==> config.mk <==
export PLATFORM = ihp-sg13g2
export DESIGN_NAME = tone_scheduler
export DESIGN_NICKNAME = d
export VERILOG_FILES = /design/src/rtl/tone_scheduler.sv
export SDC_FILE = /design/constraint.sdc
export NUM_CORES = 1
export LEC_CHECK = 0
export ABC_AREA = 1
export CAP_MARGIN = 5
export CORE_ASPECT_RATIO = 1.1
export CORE_MARGIN = 20
export CORE_UTILIZATION = 64
export CTS_BUF_LIST = sg13g2_buf_2 sg13g2_buf_4 sg13g2_buf_8
export DETAILED_ROUTE_END_ITERATION = 12
export DONT_BUFFER_PORTS = 1
export GPL_ROUTABILITY_DRIVEN = 0
export PLACE_DENSITY = 0.85
export SETUP_SLACK_MARGIN = 0.3
export SLEW_MARGIN = 5
export SYNTH_ARGS = -nofsm -noshare
export SYNTH_HDL_FRONTEND = slang
export SYNTH_SLANG_ARGS = --single-unit
==> constraint.sdc <==
create_clock -name clk -period 1.8 [get_ports clk]
set_input_delay 0.09 -clock clk [delete_from_list [all_inputs] [get_ports clk]]
set_output_delay 0.09 -clock clk [all_outputs]
set_load 0.1 [all_outputs]
==> src/rtl/tone_scheduler.sv <==
//------------------------------------------------------------------------------
// Module      : tone_scheduler
// Description : Score sequencer for a simple tone generator. Steps through an
//               external score ROM one note code per beat, mutes the tone for
//               the last GAP ticks of every beat, and lets live piano keys
//               override the score at any time. PLAY/PAUSE/IDLE control via
//               one-cycle play/stop pulses.
//
// Parameters  : TIME      clk ticks per beat
//               GAP       muted ticks at the end of each beat (GAP < TIME)
//               SONG_LEN  number of score steps (2..256)
//
// Ports       : clk          sole clock, rising edge
//               rst          asynchronous active-high reset
//               play         pulse: IDLE->PLAY, PLAY->PAUSE, PAUSE->PLAY
//               stop         pulse: any state -> IDLE (wins over play)
//               loop         level: 1 = wrap score at end, 0 = stop at end
//               key[7:0]     live keys, 1 = pressed, lowest index wins
//               rom_addr     score step index to external ROM
//               rom_data     note code for rom_addr (combinational ROM)
//               half_period  tone-generator toggle count
//               tone_en      1 = tone generator sounds half_period
//               src_key      1 = tone from key, 0 = tone from score
//               state        00 IDLE, 01 PLAY, 10 PAUSE
//
// Revision    : 1.0 - initial release
//------------------------------------------------------------------------------
`default_nettype none

module tone_scheduler #(
  parameter int TIME     = 12000000,
  parameter int GAP      = 600000,
  parameter int SONG_LEN = 64
) (
  input  logic        clk,
  input  logic        rst,
  input  logic        play,
  input  logic        stop,
  input  logic        loop,
  input  logic [7:0]  key,
  output logic [7:0]  rom_addr,
  input  logic [3:0]  rom_data,
  output logic [16:0] half_period,
  output logic        tone_en,
  output logic        src_key,
  output logic [1:0]  state
);

  // Beat counter width; at least one bit even for tiny TIME values.
  localparam int c_cnt_w = (TIME > 2) ? $clog2(TIME) : 1;

  // Last tick of a beat, and the first tick of the muted articulation gap.
  // The gap boundary gets one extra bit so TIME-GAP == TIME (GAP=0) still fits.
  localparam logic [c_cnt_w-1:0] c_last_tick = c_cnt_w'(TIME - 1);
  localparam logic [c_cnt_w:0]   c_gap_start = (c_cnt_w + 1)'(TIME - GAP);
  localparam logic [7:0]         c_last_step = 8'(SONG_LEN - 1);

  // Tone half-periods in clk ticks.
  localparam logic [16:0] c_l3 = 17'd75850;
  localparam logic [16:0] c_l5 = 17'd63776;
  localparam logic [16:0] c_l6 = 17'd56818;
  localparam logic [16:0] c_l7 = 17'd50618;
  localparam logic [16:0] c_m1 = 17'd47774;
  localparam logic [16:0] c_m2 = 17'd42568;
  localparam logic [16:0] c_m3 = 17'd37919;
  localparam logic [16:0] c_m5 = 17'd31888;
  localparam logic [16:0] c_m6 = 17'd28409;
  localparam logic [16:0] c_h1 = 17'd23889;

  typedef enum logic [1:0] {
    ST_IDLE  = 2'b00,
    ST_PLAY  = 2'b01,
    ST_PAUSE = 2'b10
  } state_t;

  state_t               r_state;
  logic [c_cnt_w-1:0]   r_beat_cnt;

  logic                 w_key_any;
  logic [16:0]          w_key_note;
  logic [16:0]          w_score_note;
  logic                 w_score_sounding;
  logic                 w_beat_end;

  assign state = r_state;

  //--------------------------------------------------------------------------
  // Live keys: lowest pressed index wins, so scan from the top down and let
  // later (lower) matches overwrite.
  //--------------------------------------------------------------------------
  assign w_key_any = |key;

  always_comb begin
    w_key_note = '0;
    if (key[7]) w_key_note = c_h1;
    if (key[6]) w_key_note = c_m6;
    if (key[5]) w_key_note = c_m5;
    if (key[4]) w_key_note = c_m3;
    if (key[3]) w_key_note = c_m2;
    if (key[2]) w_key_note = c_m1;
    if (key[1]) w_key_note = c_l7;
    if (key[0]) w_key_note = c_l6;
  end

  //--------------------------------------------------------------------------
  // Score note decode. Zero means rest; codes 11..15 are also rests.
  //--------------------------------------------------------------------------
  always_comb begin
    w_score_note = '0;
    case (rom_data)
      4'd1:    w_score_note = c_l3;
      4'd2:    w_score_note = c_l5;
      4'd3:    w_score_note = c_l6;
      4'd4:    w_score_note = c_l7;
      4'd5:    w_score_note = c_m1;
      4'd6:    w_score_note = c_m2;
      4'd7:    w_score_note = c_m3;
      4'd8:    w_score_note = c_m5;
      4'd9:    w_score_note = c_m6;
      4'd10:   w_score_note = c_h1;
      default: w_score_note = '0;
    endcase
  end

  // Score sounds only while playing, on a real note, before the gap opens.
  assign w_score_sounding = (r_state == ST_PLAY) &&
                            (w_score_note != '0) &&
                            ({1'b0, r_beat_cnt} < c_gap_start);

  assign w_beat_end = (r_beat_cnt == c_last_tick);

  //--------------------------------------------------------------------------
  // Sequencer and registered outputs. Outputs are computed from this cycle's
  // state/counters/inputs and appear one clock later.
  //--------------------------------------------------------------------------
  always_ff @(posedge clk or posedge rst) begin
    if (rst) begin
      r_state     <= ST_IDLE;
      r_beat_cnt  <= '0;
      rom_addr    <= '0;
      half_period <= '0;
      tone_en     <= 1'b0;
      src_key     <= 1'b0;
    end else begin
      // Tone selection: keys override the score in every state. When nothing
      // sounds, half_period keeps its last value.
      if (w_key_any) begin
        src_key     <= 1'b1;
        tone_en     <= 1'b1;
        half_period <= w_key_note;
      end else begin
        src_key <= 1'b0;
        if (w_score_sounding) begin
          tone_en     <= 1'b1;
          half_period <= w_score_note;
        end else begin
          tone_en <= 1'b0;
        end
      end

      // Transport control; stop beats play when both pulse together.
      if (stop) begin
        r_state    <= ST_IDLE;
        r_beat_cnt <= '0;
        rom_addr   <= '0;
      end else if (play) begin
        case (r_state)
          ST_IDLE: begin
            r_state    <= ST_PLAY;
            r_beat_cnt <= '0;
            rom_addr   <= '0;
          end
          ST_PLAY:  r_state <= ST_PAUSE;
          ST_PAUSE: r_state <= ST_PLAY;   // resume with counters untouched
          default: begin
            r_state    <= ST_IDLE;
            r_beat_cnt <= '0;
            rom_addr   <= '0;
          end
        endcase
      end else if ((r_state == ST_PLAY) && !w_key_any) begin
        // Beat timing advances only while the score is in control; a held key
        // freezes both the tick count and the score position.
        if (w_beat_end) begin
          r_beat_cnt <= '0;
          if (rom_addr == c_last_step) begin
            rom_addr <= '0;
            if (!loop) begin
              r_state <= ST_IDLE;
            end
          end else begin
            rom_addr <= rom_addr + 8'd1;
          end
        end else begin
          r_beat_cnt <= r_beat_cnt + 1'b1;
        end
      end
    end
  end

endmodule

`default_nettype wire

### Word-level counts from Yosys, hierarchy flattened

Memory sizes are Yosys's and may differ from the RTL's.
Index checks and enable logic that the tools add are counted.
W data, S select, Z words.

| word-level totals | value |
|---|---|
| bits in registers | 53 |
| latch bits | 0 |
| memory bits (writable) | 0 |
| bits in read-only memories | 272 |
| output and inout port bits | 29 |
| word-level logic and storage cells | 63 |
| memories kept | 1 |

| operators by class | value |
|---|---|
| $add $sub $neg | 2 |
| multiply operators | 0 |
| divide/modulo/power cells | 0 |
| order comparisons | 1 |
| equal/unequal tests | 6 |
| shifts and indexed selects | 0 |
| multiplexer cells | 31 |
| bitwise gates (word level) | 0 |
| reduce and logical (&&, ||, !) cells | 16 |

Memory list:

| memory | words | bits a word | rd ports | clocked after memory_dff | write ports | line | source |
|---|---|---|---|---|---|---|---|
| (no name shown) | 16 | 17 | 1 | 0 | 0 | 110 | `case (rom_data)` |

Operator list:

| cell | number |
|---|---|
| $mux W17 | 9 |
| $mux W24 | 5 |
| $mux W8 | 6 |
| $add A24 B1 Y24 const B | 1 |
| $eq A24 B24 Y1 const B | 1 |
| $lt A24 B24 Y1 const B | 1 |
| $reduce_bool A17 Y1 | 1 |
| $mux W15 | 1 |
| $mux W2 | 6 |
| $reduce_bool A3 Y1 | 3 |
| $add A8 B1 Y8 const B | 1 |
| $eq A8 B6 Y1 const B | 1 |
| $reduce_or A8 Y1 | 1 |
| $pmux W2 S2 | 1 |
| $reduce_and A4 Y1 | 1 |
| $reduce_or A2 Y1 | 2 |
| $logic_and A1 B1 Y1 | 3 |
| $mux W1 | 3 |
| $ne A3 B2 Y1 const B | 1 |
| $ne A3 B3 Y1 const B | 1 |
| $reduce_and A3 Y1 | 1 |
| $eq A2 B1 Y1 const B | 1 |
| $eq A2 B2 Y1 const B | 1 |
| $logic_not A2 Y1 | 1 |
| 3 further kinds | 3 |

### Depth between registers and ports, before layout

Gate-level depths: netlist of the first run.

| logic depth | value |
|---|---|
| depth in word-level cells | 9 |
| mapped depth | 13 |
| depth with buffers taken out | 12 |

### Least setup slack after synthesis of the first run

Ideal clock, no wire load.

| path | value |
|---|---|
| path kind | register to register |
| from | reg r_state[0] (netlist: state[0]) |
| to | reg r_beat_cnt[23] |
| arrival | 1.521 ns |
| data required time | 1.682 ns |
| path slack | 0.161 ns |
| stages on the path, launching flop included | 9 |
| path buffers | 0 |
| period minus slack after synthesis | 1.639 ns |
| path through | dfrbpq_1 -> nor2b_1 -> nand3_1 -> nand2_2 -> nand3_1 -> nor3_2 -> nand3_1 -> nor2b_1 -> nor2b_1 |

| on the way | value |
|---|---|
| word-level cells in the longest chain between the ends | 4 |
| elaborated cells on any way between the ends | 7 |
| those cells by class | eq/ne (3); reduce/logical (4) |

Ends and longest elaborated chain:

| what | line | source |
|---|---|---|
| start, declared | 76 | `state_t r_state;` |
| start signal, assigned | 138 | `r_state <= ST_IDLE;` |
| start signal, assigned | 163 | `r_state <= ST_IDLE;` |
| start signal, assigned | 169 | `r_state <= ST_PLAY;` |
| $eq A2 B1 Y1 / $eq A2 B2 Y1 (equally long branches) | 167, 181 |  |
| $reduce_or A2 Y1 (no source line) / $logic_and A1 B1 Y1 (equally long branches) | n/a |  |
| $ne A3 B2 Y1 (no source line) / $reduce_bool A3 Y1 (equally long branches) | n/a |  |
| $reduce_and A2 Y1 (no source line) * | n/a |  |
| end signal, assigned | 195 | `r_beat_cnt <= r_beat_cnt + 1'b1;` |
| end, declared | 77 | `logic [c_cnt_w-1:0] r_beat_cnt;` |

Every way passes the cells marked *; elsewhere a longest branch is shown, timed or not.
A chain may end at the register's enable or synchronous reset.

### Worst setup path in the final report of the first run

| path | value |
|---|---|
| from | reg r_beat_cnt[1] |
| to | reg r_beat_cnt[21] |

| on the way | value |
|---|---|
| word-level cells in the longest chain between the ends | 5 |
| elaborated cells on any way between the ends | 6 |
| those cells by class | add/sub (1); eq/ne (1); mux (4) |

Ends and longest elaborated chain:

| what | line | source |
|---|---|---|
| $add A24 B1 Y24 / $eq A24 B24 Y1 (equally long branches) | 195, 130 |  |
| $mux W24 * | 184 | `if (w_beat_end) begin` |
| $mux W24 * | 181 | `end else if ((r_state == ST_PLAY) && !w_key_any) begin` |
| $mux W24 * | 166 | `end else if (play) begin` |
| $mux W24 * | 162 | `if (stop) begin` |

Every way passes the cells marked *; elsewhere a longest branch is shown, timed or not. The select of a mux whose other input is x is not followed.

==> flow_summary.ini, run 1 <==
[pwr]
power.internal_mw = 1.92
combinationalPowerShare = 0.097
seq_power_share = 0.705
power_leakage_nw = 158
p_switching_mw = 0.501
ir_drop_mv = 3.12
p_sw_frac = 0.207
p_per_area_mw_per_mm2 = 388
clkPwrFrac = 0.198

[worst_setup_path]
worstSetupPathType = flip-flop to flip-flop
crit_fanout = 4
reg2reg_depth = 12
path_common_cell = nor2_2
r2r_slack_ps = 330
cp-end-kind = flip-flop
crit_required_ps = 1920
slowest_stage = dfrbpq_2
worstPathCellList = nand2_2, nor2_2, nand2_2, nor2_2, nand2b_1, nor2_2, nand3_1, nor3_2, buf_1, buf_1, nor2_1, nor2_1
r2r-start = r_beat_cnt[1]
cpPeakStageDelay_ps = 210
r2r_end = r_beat_cnt[21]
arrival_ps = 1590
start_kind = flip-flop

[synthesis]
synth_compound_area_frac = 0.111
synth_area_leaders = dfrbpq_1, nand2_1, nor2_1
synthesis.nets = 441
muxShareOfSynthArea = 0
synth_warnings = 1
synthFlopType = dfrbpq_1
yosys.area_share.simple = 0.351
syn_avg_cell_area_sq_um = 13.2
ys_seq_area_frac = 0.464
synth_comb_area_leader = simple AND/OR/NAND/NOR gates
synth_top_area_cell = dfrbpq_1
synthCells = 424
synth-xor-area-share = 0.00518
syn-cell-area_sq_mm = 0.00560
synth-seq-cells = 53
synth_top_area_frac = 0.464
synth_cell_types = 25

[grt]
grt_max_degree = 9
metal3_usage = 0.119
grt_pass1_vias = 2832
metal4_usage = 0.00153
grt_antenna_before_repair = 0
grt_use_metal2 = 0.220
grtUsageTotal = 0.0826
grt.busiest_layer = Metal2
grt_pass1_wl_mm = 16.8
overflow = 0

[hold_path]
hold_path.class = primary input to flip-flop
holdCritStartpoint = stop
hold_depth = 3
worstHoldEndpoint = state[0]

[timing]
hold_slack_ps = 44.3
slew_viol_final = 0
drv_fanout = 0
max_freq_mhz = 680
worst_slew_pin_slew_ps = 492
fin_worst_skew_ps = 9.52
relSlewSlack = 0.804
fin_tns_setup_ps = 0
rsz0062_at_grt = yes
period_needed_ps = 1470
hold_viol = 0
setup_violations = 0
period_share = 0.817

[final_layout]
nets = 502
final_common_cell = nand2_1
drive_gt1_frac = 0.108
layout_common_cells = nand2_1, inv_1, nor2_1, buf_1, dfrbpq_1
antenna_cells = 0
layout-area-overhead-vs-synth_pct = 11.5
fin_area_sq_mm = 0.00624
fillCellCount = 411

[drt]
initialDrtViolationCount = 215
vias = 3040
wire_per_inst_um = 22.1
drt_wl_total_mm = 10.8
drc = 0
vias_per_cell = 6.20
ant_nets = 0
dr.pass1.iters = 4

[clock_tree]
cts_sinks = 53
cts_buffer_depth = 2
cts_max_level = 3
cts_buffers = 9
clkTransAtPathRegs_ps = 60
cts_tree = built
clk_latency_ps = 240
cts-root-buf = buf_4

[die]
dieArea_sq_mm = 0.0178
core_area_sq_mm = 0.00839
initial_core_util = 0.667
die_h_um = 138
rows = 25
num_tap_cells = 0
die_w_um = 129
io_pins = 46

[placed_design]
hpwl_mm = 8.47
io_buffer_count = 0
placed_cell_area_sq_mm = 0.00579

[job]
maxCapViolations = 0

[status]
status = finished clean
Yosys cell counts (2+ instances only):
cell type  number
nand2_1        79
inv_1          56
dfrbpq_1       53
nor2_1         53
nand3_1        41
o21ai_1        37
a21oi_1        29
nand2b_1       13
nor3_1         13
nor2b_1         9
nand4_1         6
buf_1           5
nor2_2          5
nand2_2         4
nand3b_1        4
and2_1          3
a21o_1          2
and3_1          2
buf_2           2
nor3_2          2
xnor2_1         2
registers in the layout (all words and copies together) (netlist names):
name	count
half_period	17
r_beat_cnt	24
src_key	1
rom_addr	8
tone_en	1
state	2
per-stage QoR:
step                 util  cells  total power, mW  setup WS, ps
finish              0.744    490             2.42           329
global route        0.744    490             2.51           218
CTS                 0.717    470             2.42           305
detailed placement  0.690    449             1.94           176
global placement    0.690    449             1.93           204
floorplan               -    424             1.89           344
timing repair:
item	in CTS	in global routing
pin swaps	1	13
cloned	0	0
gates resized for setup	2	20
hold buffers	0	1
endpoints found under the hold margin	0	1
setup buffers	5	19
setup endpoints to repair	28	41
cells by family (layout without fill, tap and decap cells):
| family | count (synthesis) | after routing |
|---|---|---|
| AND/OR/NAND/NOR | 236 | 236 |
| AO/OA/AOI/OAI | 68 | 68 |
| buffers and inverters | 65 | 131 |
| flip-flops | 53 | 53 |
| XOR/XNOR | 2 | 2 |
layout make-up:
class	count	area, sq um	share of cell area
Clock buffer	13	167	0.0267
Clock inverter	3	16.3	0.00262
Inverter	57	316	0.0506
Multi-Input combinational cell	306	2670	0.427
Sequential cell	53	2610	0.418
Timing Repair Buffer	58	466	0.0747
worst max path at each step:
stage,from,cells past startpoint,to
detailed placement,r_beat_cnt[1],12,rom_addr[5]
CTS,r_beat_cnt[1],12,rom_addr[5]
global placement,r_beat_cnt[1],12,rom_addr[5]
global route,state[0],9,r_beat_cnt[21]
finish,r_beat_cnt[1],12,r_beat_cnt[21]
floorplan,state[0],8,r_beat_cnt[23]
power by group through the flow:
stage	Combinational (mW)	Sequential, mW	Clock [mW]
after detailed placement	0.214	1.73	0
after global routing	0.257	1.71	0.542
after global placement	0.209	1.72	0
after floorplan	0.122	1.76	0
final	0.235	1.71	0.481
after CTS	0.219	1.71	0.495
critical path: cells and delay by family, from the launching register on:
| kind | cells | cell delay, ps |
|---|---|---|
| AND/OR/NAND/NOR | 10 | 960 |
| buffers and inverters | 2 | 190 |
| flip-flops | 1 | 210 |
layer usage:
metal	routed length [um]	part of all wire	up-vias
Metal1	-	-	1546
Metal2	5970	0.55	1391
Metal3	4310	0.40	103
Metal4	540	0.050	0
Metal5	0	0	-
(Power assumes the default switching activity.)
==> run 2: changes to the inputs <==
==> constraint.sdc (replaced) <==
create_clock -name clk -period 1.4 [get_ports clk]
set_input_delay 0.07 -clock clk [delete_from_list [all_inputs] [get_ports clk]]
set_output_delay 0.07 -clock clk [all_outputs]
set_load 0.1 [all_outputs]
==> run 2 against run 1 <==
The run now ends with setup timing unresolved. Clock power up 33%. Combinational power up 100%. Non-clock buffer count up 87. Critical endpoint is now r_beat_cnt[17].
==> flow_summary.ini, run 2 (synthesis gave the netlist of run 1 again) <==
[drt]
drc = 0
drt_wl_total_mm = 15.7
ant_nets = 0
dr.pass1.iters = 5
wl_metal2_mm = 7.94
route.metal4.wl_mm = 2.35
vias = 3705
vias_per_cell = 6.42
dr_wl_metal3_mm = 5.40
wire_per_inst_um = 27.2
initialDrtViolationCount = 359

[worst_setup_path]
cpPeakStageDelay_ps = 210
arrival_ps = 1610
crit_buf_inv = 2
cp_num_cells = 10
crit_required_ps = 1520
r2r_slack_ps = -90
worstSetupPathType = flip-flop to flip-flop
slowest_stage = dfrbpq_2
start_kind = flip-flop
reg2reg_depth = 10
worstPathCellList = nor2b_2, nand3_1, nand2_2, inv_4, nor2_2, buf_1, nand2b_1, nand2b_1, nand2_2, a21oi_2
cpLargestDelayFamily = simple AND/OR/NAND/NOR gates
r2r_end = r_beat_cnt[17]
crit_start = state[0]
crit_fanout = 7
cp-endpoint = r_beat_cnt[17]
r2r-start = state[0]
cp-end-kind = flip-flop

[timing]
period_needed_ps = 1490
slew_viol_final = 0
rsz0062_at_grt = yes
hold_slack_ps = 3.20
period_share = 1.06
relSlewSlack = 0.808
drv_fanout = 0
hold_viol = 0
max_freq_mhz = 673
worst_slew_pin_slew_ps = 481
setup_violations = 24
worst_slack_ps = -85.4
fin_worst_skew_ps = 13.9

[final_layout]
nets = 589
largest_register_ffs = 24
layout_common_cells = buf_1, inv_1, nand2_2, nand3_1, nor2_1
reg_top3 = r_beat_cnt (24), half_period (17), rom_addr (8)
antenna_cells = 0
regMostFlops = r_beat_cnt
layout-area-overhead-vs-synth_pct = 33.0
fin_util = 0.888
final_common_cell = buf_1
drive_gt1_frac = 0.286

[clock_tree]
clkTransAtPathRegs_ps = 60
postCtsHoldBufs = 0
cts-root-buf = buf_4
cts_max_level = 3
cts_buffer_depth = 2
cts_sinks = 53
clk_latency_ps = 250
cts_buffers = 9
cts_tree = built

[pwr]
seq_power_share = 0.655
ir_drop_mv = 9.47
combinationalPowerShare = 0.146
power.internal_mw = 2.51
p_per_area_mw_per_mm2 = 433
p_switching_mw = 0.720
p_sw_frac = 0.223
power_leakage_nw = 121
clkPwrFrac = 0.199

[die]
rows = 25
initial_core_util = 0.667
dieArea_sq_mm = 0.0178
io_pins = 46
core_area_sq_mm = 0.00839
die_h_um = 138
num_tap_cells = 0
die_w_um = 129

[hold_path]
hold_path.class = primary input to flip-flop

[status]
violations = setup timing
status = finished with violations

[grt]
grt_pass1_vias = 3296
overflow = 0
grt_max_degree = 9
grtUsageTotal = 0.108
grt_antenna_before_repair = 0
grt_pass1_wl_mm = 21.5

[placed_design]
hpwl_mm = 8.94
io_buffer_count = 0

[job]
maxCapViolations = 0
## run 2: cell count changes in the layout (fill, tap and decap cells not counted), moves of 8 or more
cell / delta
nor2_2: +13
nor3_2: +8
inv_2: +8
nand2_1: -39
buf_8: +14
nor2_1: -13
nand2_2: +39
buf_1: +63
dfrbpq_2: +9
buf_2: +11
dfrbpq_1: -9
inv_1: -10
nor3_1: -8
## run 2: what timing repair did
action	CTS	global route
setup buffers	69	11
resized for setup	51	54
endpoints found under the setup margin	48	51
pin swaps	24	28
## run 2: through the flow
stage          std cells  area (sq um)  setup WS [ps]  power (mW)  setup TNS [ps]
2_1_floorplan        424          5810           4.50        2.45               0
3_3_place_gp         481          6170           48.1        2.51               0
3_5_place_dp         481          6170          -26.6        2.53           -63.3
4_1_cts              566          7080           97.7        3.17               0
5_1_grt              577          7450           -126        3.31           -3310
6_report             577          7450          -85.4        3.23            -713
## run 2: area by class of cell
cell class	count	area [sq um]
multi-input combinational	306	2960
sequential	53	2630
timing repair buffer	145	1340
fill	248	940
inverter	57	348
clock buffer	13	167
clock inverter	3	16.3
## run 2: worst min path at each step
| stage | slack [ps] | from | end | depth (start not counted) |
|---|---|---|---|---|
| 2_1_floorplan | 230 | rom_data[3] | half_period[16] | 3 |
| 3_3_place_gp | 260 | rst | half_period[13] | 1 |
| 3_5_place_dp | 270 | rst | half_period[13] | 1 |
| 4_1_cts | 10 | rom_data[3] | half_period[16] | 3 |
| 5_1_grt | -0.2 | rst | half_period[16] | 1 |
| 6_report | 3 | rom_data[3] | half_period[16] | 3 |
## run 2: tightest hold or removal path, stage by stage
cell     delay, ps
nor2_1          50
nand4_1         60
o21ai_1         40
## run 2: power by group through the flow
stage	logic (mW)	clock network, mW	registers, mW
finish	0.473	0.641	2.11
global route	0.497	0.700	2.12
CTS	0.428	0.632	2.11
detailed placement	0.388	0	2.14
global placement	0.378	0	2.14
floorplan	0.183	0	2.27
## run 2: per-layer routing
layer | GRT usage | vias to the layer above | share of wire
Metal5 | 0 | - | 0.00076
Metal4 | 0.0199 | 6 | 0.15
Metal3 | 0.137 | 326 | 0.34
Metal2 | 0.291 | 1652 | 0.51
Metal1 | - | 1721 | -
==> run 3: changes to the inputs <==
--- a/config.mk
+++ b/config.mk
@@ -14,6 +14,7 @@
 export DETAILED_ROUTE_END_ITERATION = 12
 export DONT_BUFFER_PORTS = 1
 export GPL_ROUTABILITY_DRIVEN = 0
+export GPL_TIMING_DRIVEN = 0
 export PLACE_DENSITY = 0.85
 export SETUP_SLACK_MARGIN = 0.3
 export SLEW_MARGIN = 5
==> run 3 against run 2 <==
The flow still finishes with violations (setup timing). Clock power rose by 13%. Combinational power up 13%. Sequential share of layout area fell by 2.3 points. Global-route usage rose by 2.5 points. Clock skew rose by 5.3 ps. Largest cell class unchanged.
==> flow_summary.ini, run 3 (synthesis gave the netlist of run 1 again) <==
[timing]
drv_fanout = 0
slew_viol_final = 0
fin_worst_skew_ps = 19.3
period_needed_ps = 1830
hold_viol = 0
max_freq_mhz = 547
period_share = 1.31
relSlewSlack = 0.787
rsz0062_at_grt = yes
worst_slack_ps = -429
worst_slew_pin_slew_ps = 534
hold_slack_ps = 43.6
setup_violations = 52
fin_tns_setup_ps = -14200

[die]
die_h_um = 138
die_w_um = 129
num_tap_cells = 0
rows = 25
io_pins = 46
dieArea_sq_mm = 0.0178
core_area_sq_mm = 0.00839
initial_core_util = 0.667

[final_layout]
reg_top3 = r_beat_cnt (24), half_period (17), rom_addr (8)
drive_gt1_frac = 0.294
finalNonFillerCells = 592
layout_common_cells = buf_1, nand2_2, inv_1, nand3_1, dfrbpq_1
nets = 604
final_common_cell = buf_1
antenna_cells = 0
regMostFlops = r_beat_cnt
layout-area-overhead-vs-synth_pct = 42.1
largest_register_ffs = 24

[clock_tree]
cts_tree = built
clkTransAtPathRegs_ps = 70
cts_buffer_depth = 2
cts_sinks = 53
cts_max_level = 3
cts-root-buf = buf_4
cts_buffers = 9
clk_latency_ps = 260

[worst_setup_path]
cp-end-kind = flip-flop
cpLargestDelayFamily = buffers and inverters
arrival_ps = 1970
crit_buf_inv = 8
slowest_stage = dfrbpq_1
crit_fanout = 4
worstSetupPathType = flip-flop to flip-flop
worstPathCellList = inv_1, nand4_1, nor4_1, nand3_1, buf_1, buf_1, buf_1, buf_1, buf_1, buf_2, buf_2, nand3b_1, a21oi_1, nor2b_1
start_kind = flip-flop
cpPeakStageDelay_ps = 230
path_common_cell = buf_1
crit_required_ps = 1540

[drt]
dr_wl_metal3_mm = 7.50
vias = 4533
drc = 0
initialDrtViolationCount = 810
wire_per_inst_um = 38.2
route.metal4.wl_mm = 5.85
wl_metal2_mm = 8.98
vias_per_cell = 7.66
dr.pass1.iters = 5
highest_layer = Metal5
drt_wl_total_mm = 22.6
ant_nets = 0

[pwr]
power.internal_mw = 2.62
ir_drop_mv = 5.62
power_leakage_nw = 119
combinationalPowerShare = 0.152
p_sw_frac = 0.253
seq_power_share = 0.642
power_mw = 3.51
p_per_area_mw_per_mm2 = 441
clkPwrFrac = 0.206
p_switching_mw = 0.889

[grt]
grt_pass1_wl_mm = 25.8
grtUsageTotal = 0.132
grt_pass1_vias = 3748
grt_antenna_before_repair = 0
grt_max_degree = 9
overflow = 0

[placed_design]
post-place-ws_ps = -490
hpwl_mm = 8.91
dp.cells = 443
io_buffer_count = 0

[hold_path]
hold_path.class = primary input to flip-flop

[job]
maxCapViolations = 0

[status]
status = finished with violations
violations = setup timing
[run 3: changes by cell type in the layout (fill, tap and decap cells not counted), sizes merged]
cell / before / now
dlygate4sd3: 0 / 1
buf: 158 / 172
[run 3: stage by stage]
stage	cell area, sq um	util
2_1_floorplan	5810	-
3_3_place_gp	5810	0.692
4_1_cts	7440	0.887
5_1_grt	7960	0.949
3_5_place_dp	5940	0.708
6_report	7960	0.949
[run 3: final cells by class]
class / instances / area (sq um)
multi-input cells: 306 / 2960
flip-flops and latches: 53 / 2620
repair buffers: 152 / 1630
fillers: 136 / 430
inverters: 57 / 370
plain buffers: 8 / 189
clock buffers: 13 / 167
clock inverters: 3 / 16.3
[run 3: layer usage]
layer / GRT usage / vias up
Metal5: 0 / -
Metal4: 0.0558 / 57
Metal3: 0.158 / 674
Metal2: 0.337 / 2052
Metal1: - / 1750
[run 3: worst min-delay path, stage by stage]
cell	delay (ps)
o21ai_1	90
nand2_2	60
nand2_2	40
[run 3: worst paths after layout]
path | from | to | slack, ps | cells past startpoint
max | r_beat_cnt[19] | r_beat_cnt[23] | -430 | 14
min | key[0] | half_period[3] | 40 | 3
max reg2reg | r_beat_cnt[19] | r_beat_cnt[23] | -430 | 14
max in group asynchronous | rst | half_period[0] | 710 | 4
min reg2reg | r_beat_cnt[16] | r_beat_cnt[16] | 350 | 2
min in group asynchronous | rst | r_beat_cnt[23] | 310 | 3
[run 3: power by group through the flow]
stage / Sequential, mW / Clock, mW / Combinational, mW
3_5_place_dp: 2.28 / 0 / 0.244
5_1_grt: 2.26 / 0.759 / 0.547
4_1_cts: 2.25 / 0.645 / 0.381
2_1_floorplan: 2.27 / 0 / 0.183
3_3_place_gp: 2.28 / 0 / 0.223
6_report: 2.25 / 0.723 / 0.534
[run 3: what timing repair did]
action / CTS / global route
endpoints found under the setup margin: 52 / 52
gates resized for setup: 75 / 60
pin swaps: 36 / 33
setup buffers: 113 / 19
endpoints found under the hold margin: 0 / 1
hold buffers: 0 / 1
